<file path="src/rtl/irq_pending_latch.sv">
// Edge-detecting, sticky pending-request latch with per-line overflow, enable mask and indexed acknowledge.
// Optional IRQ_SYNC_EN adds a 2-flop synchronizer per request line (2 extra cycles of latency).
module irq_pending_latch #(
  parameter int unsigned N     = 8,
  parameter int unsigned IDX_W = 3
) (
  input  logic             clk,
  input  logic             rst,
  input  logic [N-1:0]     req_i,
  input  logic [N-1:0]     mask_i,
  input  logic             ack_i,
  input  logic [IDX_W-1:0] ack_idx_i,
  output logic [N-1:0]     pend_o,
  output logic             irq_o,
  output logic [N-1:0]     ovf_o
);

  logic [N-1:0] req_s;
  logic [N-1:0] prev_q;
  logic [N-1:0] pend_q, pend_d;
  logic [N-1:0] ovf_q, ovf_d;
  logic [N-1:0] req_edge;
  logic [N-1:0] ack_vec;

`ifdef IRQ_SYNC_EN
  logic [N-1:0] sync1_q, sync2_q;

  // Two-stage synchronizer for asynchronous request lines
  always_ff @(posedge clk or posedge rst) begin
    if (rst) begin
      sync1_q <= '0;
      sync2_q <= '0;
    end else begin
      sync1_q <= req_i;
      sync2_q <= sync1_q;
    end
  end

  assign req_s = sync2_q;
`else
  assign req_s = req_i;
`endif

  assign req_edge = req_s & ~prev_q;

  // Decode acknowledge; indices >= N never match any line
  always_comb begin
    ack_vec = '0;
    for (int unsigned k = 0; k < N; k++) begin
      ack_vec[k] = ack_i && (ack_idx_i == IDX_W'(k));
    end
  end

  // Set beats clear on pending; an acknowledged line never flags overflow
  always_comb begin
    pend_d = (pend_q & ~ack_vec) | req_edge;
    ovf_d  = (ovf_q | (req_edge & pend_q)) & ~ack_vec;
  end

  always_ff @(posedge clk or posedge rst) begin
    if (rst) begin
      prev_q <= '0;
      pend_q <= '0;
      ovf_q  <= '0;
    end else begin
      prev_q <= req_s;
      pend_q <= pend_d;
      ovf_q  <= ovf_d;
    end
  end

  assign pend_o = pend_q & mask_i;
  assign irq_o  = |pend_o;
  assign ovf_o  = ovf_q;

endmodule

</file>
<file path="config.mk">
export PLATFORM = asap7
export DESIGN_NAME = irq_pending_latch
export DESIGN_NICKNAME = d
export VERILOG_FILES = /design/src/rtl/irq_pending_latch.sv
export SDC_FILE = /design/constraint.sdc
export NUM_CORES = 1
export LEC_CHECK = 0
export ABC_AREA = 1
export BUFFER_PORTS_ARGS = -buffer_cell BUFx4_ASAP7_75t_R
export CAP_MARGIN = 40
export CORE_ASPECT_RATIO = 0.6
export CORE_UTILIZATION = 46
export CORNER = TC
export CTS_CLUSTER_DIAMETER = 20
export DETAILED_ROUTE_END_ITERATION = 8
export PLACE_DENSITY = 0.76
export REMOVE_ABC_BUFFERS = 1
export SYNTH_ARGS = -nofsm -noshare
export SYNTH_HDL_FRONTEND = slang
export SYNTH_SLANG_ARGS = --single-unit
</file>
<file path="constraint.sdc">
# times in ps, capacitances in fF
create_clock -name clk -period 127 [get_ports clk]
set_input_delay 6.35 -clock clk [delete_from_list [all_inputs] [get_ports clk]]
set_output_delay 6.35 -clock clk [all_outputs]
set_load 0.5 [all_outputs]
</file>
==> flow_summary_export.csv, run 1 <==
group,metric,value,unit
placement,io_buffers,38,
die,ioPinCount,39,
power,power.density,17700,mW/mm^2
die,die_w,9.77,um
final_layout,drive_gt1_frac,0.512,
drt,wl_m3,187,um
grt,grt_pass1_wl,599,um
drt,drc,0,
status,violations,"setup timing",
setup_path,worstPathRequired,121,ps
grt,grt_pass1_vias,1410,
drt,routedWlPerCell,1.32,um
timing,slew_violations,0,
yosys,ys_types,15,
timing,slew_headroom,0.762,
yosys,yosysSeqAreaShare,0.546,
die,die_area,65.0,um^2
timing,worst_pin_slew,76.3,ps
timing,finalClockSkew,3.96,ps
yosys,synthCells,115,
yosys,synth_area_per_cell,0.145,um^2
drt,dr_total_vias,1364,
clock_network,clk_pin_slew,37,ps
die,rows,16,
timing,period_share,1.70,
setup_path,cp-start-kind,"flip-flop",
setup_path,cpMostUsedCell,"NAND2x1",
die,start_util,0.499,
setup_path,crit_path_cell_trace,"INVx1, NAND2x1, NAND2x1, NOR2x1, NAND2x1, BUFx4f",
run,cap_violations,0,
drt,wl_m4,31,um
clock_network,insertion_delay,48,ps
setup_path,max_stage_delay,69,ps
clock_network,cts_tree,"built",
drt,drt_iter0_markers,19,
setup_path,cp_max_fo,2,
placement,dp.cells,226,
final_layout,area_growth,71.5,%
yosys,yosys_register_bits,24,
drt,final_antenna_net_count,0,
status,status,"complete, but fails checks",
setup_path,critPathTopFamily,"flip-flops",
drt,viasPerCell,4.94,
die,fp.coreArea,33.4,um^2
grt,grtUsageTotal,0.0739,
die,die_h,6.66,um
drt,finalWirelength,364,um
timing,finalHoldViolations,0,
timing,setup_violations,33,
placement,place_hpwl,257,um
yosys,ys_warn_count,1,
clock_network,cts_htree_levels,1,
power,p_leak,23.8,nW
yosys,syn_area,16.7,um^2
drt,firstDrtPassIters,2,
final_layout,final_nets,268,
final_layout,stdcell_count,276,
placement,place_ws,-32.4,ps
timing,layout_setup_ws,-89.1,ps
setup_path,cp-end-kind,"primary output",
min_path,hp-class,"input pin to async pin",
clock_network,cts_root_buf,"BUFx2",
final_layout,antenna_cells,0,
clock_network,cts_sinks,24,
setup_path,critical_path_buf_inv_count,2,
timing,fin_crit,216,ps
timing,fmax,4630,MHz
grt,grt-ovfl-total,0,
placement,gp_congestion,0.497,
grt,grt_max_degree,25,
clock_network,max-clock-path-buffers,2,
setup_path,critPathSlowestCell,"DFFASRHQNx1",
drt,m2_length,125,um
clock_network,cts_made_buffers,3,
setup_path,worst_ep_arrival_time,210,ps
power,ir_worst_vdd,4950,uV
setup_path,path_class,"flip-flop to primary output",
timing,rsz0062_at_grt,"true",
==> routing by layer <==
| metal | global-route usage | up-vias | part of all wire |
|---|---|---|---|
| M7 | 0 | - | 0 |
| M6 | 0 | 0 | 0 |
| M5 | 0.0301 | 0 | 0.052 |
| M4 | 0.0318 | 19 | 0.085 |
| M3 | 0.169 | 72 | 0.51 |
| M2 | 0.131 | 707 | 0.34 |
| M1 | - | 566 | - |
==> sequential cells by signal (all words and copies together) (netlist names) <==
| register | cells |
|---|---|
| pend_q | 8 |
| ovf_o | 8 |
| prev_q | 8 |
==> per-stage QoR <==
step                      total power (W)  hold slack [ps]  cell area [um^2]  setup TNS (ps)  utilization
after floorplan                  0.000298            -4.03              17.7           -18.8            -
after global placement           0.000371             19.7              24.0            -140        0.721
after detailed placement         0.000374             19.7              24.0            -156        0.721
after CTS                        0.000491             5.92              27.7            -940        0.830
after global routing             0.000522             4.53              28.5           -1149        0.856
final                            0.000505             2.14              28.5            -952        0.856
==> cell type report <==
type | count | area, um^2
well taps | 32 | 0.933
fillers | 138 | 4.81
inverters | 30 | 1.44
multi-input cells | 60 | 6.09
flip-flops and latches | 24 | 9.10
tie cells | 24 | 1.05
clock buffers | 3 | 0.219
repair buffers | 103 | 9.71
==> report_power, final <==
part / total [W] / switching, W / internal [W]
clock: 0.0000868 / 0.0000620 / 0.0000248
combinational: 0.000192 / 0.0000782 / 0.000114
sequential: 0.000226 / 0.0000109 / 0.000215
total: 0.000505 / 0.000151 / 0.000354
==> cell usage after synthesis, drive strengths merged <==
cell type	instances	area, um^2
AOI21	4	0.467
OA21	4	0.408
DFFASRHQN	24	9.10
NAND2	26	2.57
OR3	1	0.0875
OAI21	7	0.816
NOR2	14	1.34
OR2	3	0.262
INV	30	1.41
OAI22	1	0.146
TIEHI	1	0.0437
==> tightest hold or removal path: stages <==
cell and delay (ps):
BUFx2 15, BUFx4 24, INVx1 8, BUFx3 36
==> cell families after synthesis <==
kind of cell / share of synthesized area
AOI/OAI and AO/OA: 0.110
buffers and inverters: 0.0849
DFF: 0.546
other: 0.00263
and+or+nand+nor: 0.256
==> repair_timing <==
| action | 4_1_cts | 5_1_grt |
|---|---|---|
| hold endpoints to repair | 47 | 0 |
| gates resized for setup | 19 | 7 |
| pin swaps | 17 | 10 |
| hold buffers | 31 | 0 |
| setup buffers | 12 | 11 |
| setup endpoints to repair | 25 | 31 |
==> layout by cell type (no fill, tap or decap) <==
cell | Yosys | final
BUFx2 | 0 | 34
BUFx3 | 0 | 29
INVx1 | 27 | 25
DFFASRHQNx1 | 24 | 24
TIEHIx1 | 1 | 24
NAND2x1 | 21 | 21
BUFx4 | 0 | 21
BUFx4f | 0 | 15
NOR2x1 | 12 | 12
OAI21x1 | 7 | 7
BUFx6f | 0 | 7
NAND2x2 | 5 | 5
OA21x2 | 4 | 4
AOI21x1 | 4 | 4
OR2x2 | 3 | 3
INVx3 | 2 | 2
NOR2x2 | 2 | 2
INVx2 | 0 | 2
INVx4 | 1 | 1
OAI22x1 | 1 | 1
OR3x1 | 1 | 1
==> final timing paths <==
kind,slack (ps),to,cells after the start,start
worst min-delay path,2,ovf_o[1],4,rst
worst max-delay path,-89,irq_o,6,pend_q[7]
max in group asynchronous,94,pend_q[5],4,rst
worst max register to register,-26,ovf_o[7],3,pend_q[7]
min in group clk,10,ovf_o[0],5,ack_i
worst min register to register,69,ovf_o[1],2,ovf_o[1]
No activity file was read; power rests on OpenSTA's default activity.
==> run 2, diff against run 1 <==
--- a/config.mk
+++ b/config.mk
@@ -14,6 +14,7 @@
 export CTS_CLUSTER_DIAMETER = 20
 export DETAILED_ROUTE_END_ITERATION = 8
 export PLACE_DENSITY = 0.76
+export RECOVER_POWER = 25
 export REMOVE_ABC_BUFFERS = 1
 export SYNTH_ARGS = -nofsm -noshare
 export SYNTH_HDL_FRONTEND = slang
==> flow_summary_export.csv, run 2 (same netlist as run 1, synthesis figures left out) <==
group,metric,value,unit
clock_network,cts_root_buf,"BUFx2",
clock_network,cts_made_buffers,3,
status,violations,"setup timing",
power,power.density,17700,mW/mm^2
setup_path,worst_ep_arrival_time,210,ps
drt,dr_total_vias,1364,
timing,rsz0062_at_grt,"true",
drt,drt_iter0_markers,19,
die,die_area,65.0,um^2
drt,firstDrtPassIters,2,
setup_path,critPathTopFamily,"flip-flops",
final_layout,fill_cells,139,
final_layout,final_util,0.855,
clock_network,cts_tree,"built",
grt,grt_pass1_vias,1410,
timing,fmax,4630,MHz
status,status,"complete, but fails checks",
grt,grtUsageTotal,0.0739,
die,fp.coreArea,33.4,um^2
setup_path,cp_max_fo,2,
drt,viasPerCell,4.94,
timing,fin_crit,216,ps
setup_path,cpMostUsedCell,"NAND2x1",
die,start_util,0.499,
min_path,hold_depth,5,
min_path,hold_end,"ovf_o[0]",
final_layout,drive_gt1_frac,0.512,
setup_path,reg2regPathDepth,3,
setup_path,worstPathRequired,121,ps
timing,setup_violations,33,
setup_path,reg2reg_from,"pend_q[7]",
die,die_h,6.66,um
final_layout,layout_common_cells,"BUFx2 (35), BUFx3 (28), INVx1 (25), DFFASRHQNx1 (24), TIEHIx1 (24)",
die,rows,16,
timing,slew_violations,0,
die,die_w,9.77,um
setup_path,cp-end-kind,"primary output",
setup_path,critical_path_buf_inv_count,2,
clock_network,cts_sinks,24,
final_layout,final_common_cell,"BUFx2",
setup_path,crit_path_cell_trace,"INVx1, NAND2x1, NAND2x1, NOR2x1, NAND2x1, BUFx4f",
drt,final_antenna_net_count,0,
drt,finalWirelength,364,um
die,ioPinCount,39,
timing,finalHoldViolations,0,
timing,layout_setup_ws,-89.1,ps
clock_network,max-clock-path-buffers,2,
setup_path,reg2reg_slack,-26,ps
min_path,hold_start,"ack_i",
clock_network,cts_htree_levels,1,
timing,slew_headroom,0.665,
drt,routedWlPerCell,1.32,um
final_layout,antenna_cells,0,
grt,grt_pass1_wl,599,um
setup_path,max_stage_delay,69,ps
clock_network,clk_pin_slew,37,ps
setup_path,timing.rr.end,"ovf_o[7]",
setup_path,cp-start-kind,"flip-flop",
setup_path,critPathSlowestCell,"DFFASRHQNx1",
final_layout,final_nets,268,
timing,worst_pin_slew,107,ps
min_path,hp-class,"input pin to flip-flop",
final_layout,area_growth,71.4,%
timing,period_share,1.70,
grt,grt-ovfl-total,0,
power,ir_worst_vdd,4960,uV
clock_network,insertion_delay,48,ps
drt,drc,0,
timing,finalClockSkew,3.96,ps
grt,grt_max_degree,25,
run,cap_violations,0,
timing,fin_setup_tns,-952,ps
placement,gp_congestion,0.497,
power,p_leak,23.8,nW
placement,place_hpwl,257,um
placement,io_buffers,38,
setup_path,path_class,"flip-flop to primary output",
[run 2: metrics by stage]
step                hold slack, ps  total power, W  cells  instance area [um^2]  setup WS [ps]
floorplan                    -4.03        0.000298    138                  17.7          -11.5
detailed placement            19.7        0.000374    226                  24.0          -32.4
finish                        10.1        0.000505    276                  28.5          -89.1
CTS                           5.92        0.000491    270                  27.7          -88.9
global route                  6.45        0.000522    276                  28.5           -101
global placement              19.7        0.000371    226                  24.0          -32.0
[run 2: per-layer routing]
layer / track usage / wire length (um) / vias up
M7: 0 / 0 / -
M6: 0 / 0 / 0
M5: 0.0301 / 19 / 0
M4: 0.0318 / 31 / 19
M3: 0.169 / 187 / 72
M2: 0.131 / 125 / 707
M1: - / - / 566
[run 2: worst min-delay path: stages]
cell     delay [ps]
BUFx2            14
BUFx4            25
NAND2x2          13
NOR2x2           13
AOI21x1           8
[run 2: layout make-up]
class                      instances  area (um^2)  share of cell area
inverter                          30         1.44              0.0506
tap                               32        0.933              0.0327
timing repair buffer             103         9.70               0.340
multi-input combinational         60         6.09               0.214
clock buffer                       3        0.219             0.00766
tie                               24         1.05              0.0368
sequential                        24         9.10               0.319
[run 2: report_power, final]
group | switching (W) | internal [W] | leakage (nW)
clock | 0.0000620 | 0.0000248 | 0.205
combinational | 0.0000782 | 0.000114 | 18.9
sequential | 0.0000109 | 0.000215 | 4.62
total | 0.000151 | 0.000354 | 23.8
[run 2: how the worst max path moves through the flow]
stage / to / cells past startpoint / from
final: irq_o / 6 / pend_q[7]
after global routing: irq_o / 6 / pend_q[7]
after CTS: irq_o / 6 / pend_q[7]
after detailed placement: irq_o / 6 / pend_q[4]
after global placement: irq_o / 6 / pend_q[7]
after floorplan: irq_o / 5 / pend_q[5]
[run 2: timing repair]
| action | CTS | global route |
|---|---|---|
| hold endpoints to repair | 47 | 0 |
| pin swaps | 17 | 10 |
| hold buffers | 31 | 0 |
| endpoints found under the setup margin | 25 | 31 |
| gates resized for setup | 19 | 7 |
| setup buffers | 12 | 11 |
==> run 3, diff against run 2 <==
--- a/config.mk
+++ b/config.mk
@@ -11,6 +11,7 @@
 export CORE_ASPECT_RATIO = 0.6
 export CORE_UTILIZATION = 46
 export CORNER = TC
+export CTS_BUF_LIST = BUFx8_ASAP7_75t_R BUFx16f_ASAP7_75t_R
 export CTS_CLUSTER_DIAMETER = 20
 export DETAILED_ROUTE_END_ITERATION = 8
 export PLACE_DENSITY = 0.76
==> flow_summary_export.csv, run 3 (same netlist as run 1, synthesis figures left out) <==
group,metric,value,unit
status,status,"complete, but fails checks",
status,violations,"setup timing",
drt,dr_total_vias,1335,
drt,firstDrtPassIters,2,
drt,routedWlPerCell,1.35,um
final_layout,antenna_cells,0,
power,power.density,20000,mW/mm^2
grt,grt_max_degree,25,
min_path,hp-class,"input pin to flip-flop",
final_layout,fill_cells,148,
setup_path,cp_max_fo,2,
placement,place_hpwl,257,um
final_layout,drive_gt1_frac,0.489,
timing,fmax,4830,MHz
power,p_leak,23.6,nW
final_layout,multi_input_area,6.09,um^2
timing,rsz0062_at_grt,"true",
setup_path,crit_path_cell_trace,"INVx1, NAND2x1, NAND2x1, NOR2x1, NAND2x1, BUFx4f",
placement,gp_congestion,0.497,
timing,fin_crit,207,ps
setup_path,cpMostUsedCell,"NAND2x1",
final_layout,layout_common_cells,"BUFx3 (29), INVx1 (24), DFFASRHQNx1 (24), TIEHIx1 (24)",
setup_path,critical_path_buf_inv_count,2,
drt,m2_length,127,um
timing,fin_setup_tns,-750,ps
clock_network,max-clock-path-buffers,2,
final_layout,area_growth,68.3,%
final_layout,final_common_cell,"BUFx3",
power,ir_worst_vdd,7020,uV
drt,wl_m3,181,um
grt,grt-ovfl-total,0,
die,rows,16,
timing,finalClockSkew,1.98,ps
setup_path,critPathSlowestCell,"DFFASRHQNx1",
drt,drt_iter0_markers,20,
die,die_area,65.0,um^2
timing,finalHoldViolations,0,
timing,setup_violations,33,
timing,period_share,1.63,
final_layout,final_nets,255,
setup_path,worst_ep_arrival_time,200,ps
clock_network,cts_sinks,24,
setup_path,worstPathRequired,121,ps
timing,slew_headroom,0.760,
clock_network,cts_htree_levels,1,
die,fp.coreArea,33.4,um^2
drt,wl_m4,28,um
drt,viasPerCell,5.08,
drt,finalWirelength,355,um
die,start_util,0.499,
setup_path,path_class,"flip-flop to primary output",
timing,worst_pin_slew,76.7,ps
die,die_w,9.77,um
timing,layout_setup_ws,-79.8,ps
drt,final_antenna_net_count,0,
setup_path,cp-end-kind,"primary output",
grt,grt_pass1_wl,564,um
setup_path,cp-start-kind,"flip-flop",
placement,io_buffers,38,
grt,grt_pass1_vias,1340,
clock_network,clk_pin_slew,16,ps
timing,slew_violations,0,
die,ioPinCount,39,
final_layout,final_util,0.840,
clock_network,insertion_delay,45,ps
setup_path,critPathTopFamily,"flip-flops",
drt,drc,0,
clock_network,cts_root_buf,"BUFx8",
final_layout,regArea,9.10,um^2
setup_path,max_stage_delay,62,ps
run,cap_violations,0,
grt,grtUsageTotal,0.0696,
clock_network,cts_tree,"built",
die,die_h,6.66,um
clock_network,cts_made_buffers,3,
-- run 3: cell count changes in the layout (fill, tap and decap cells not counted), sizes merged --
cell	delta
BUF	-13
-- run 3: final cells by class --
cell class / count / area share
multi-input combinational: 60 / 0.217
sequential: 24 / 0.325
timing repair buffer: 90 / 0.316
inverter: 30 / 0.0520
tie: 24 / 0.0375
tap: 32 / 0.0333
clock buffer: 3 / 0.0187
-- run 3: repair_timing --
| item | CTS | global route |
|---|---|---|
| setup endpoints to repair | 25 | 31 |
| endpoints found under the hold margin | 22 | 0 |
| pin swaps | 18 | 10 |
| setup buffers | 12 | 12 |
| cloned | 0 | 0 |
| resized for setup | 19 | 10 |
| hold buffers | 17 | 0 |
-- run 3: worst register-to-register path, stage delays in order, from the launching register on --
cell	delay [ps]
DFFASRHQNx1	62
BUFx3	26
OR3x1	29
AOI21x1	12
-- run 3: stage by stage --
step	instance area (um^2)	total power, W	instances	setup slack [ps]	hold WS, ps
floorplan	17.7	0.000298	138	-11.5	-4.03
global placement	24.0	0.000371	226	-32.0	19.7
detailed placement	24.0	0.000374	226	-32.4	19.7
CTS	27.0	0.000545	256	-78.9	3.55
global route	28.0	0.000580	263	-88.8	2.25
finish	28.0	0.000560	263	-79.8	3.26
-- run 3: power by group --
part / switching (W) / internal (W) / total, W
clock network: 0.0000633 / 0.0000808 / 0.000144
logic: 0.0000771 / 0.000111 / 0.000188
registers: 0.0000108 / 0.000217 / 0.000228
total: 0.000151 / 0.000409 / 0.000560
-- run 3: worst paths after layout --
path                            cells past startpoint         to       from  slack, ps
worst max-delay path                                6      irq_o  pend_q[7]        -80
worst min-delay path                                4   ovf_o[0]      ack_i          3
worst max register to register                      3   ovf_o[7]  pend_q[7]        -20
worst min register to register                      2   ovf_o[1]   ovf_o[1]         70
max in group asynchronous                           4  prev_q[5]        rst         89
min in group asynchronous                           4   ovf_o[1]        rst         14
-- run 3: routing by layer --
| layer | vias up | part of all wire | track usage |
|---|---|---|---|
| M1 | 540 | - | - |
| M2 | 701 | 0.36 | 0.126 |
| M3 | 73 | 0.51 | 0.155 |
| M4 | 21 | 0.079 | 0.0336 |
| M5 | 0 | 0.054 | 0.0259 |
| M6 | 0 | 0 | 0 |
| M7 | - | 0 | 0 |
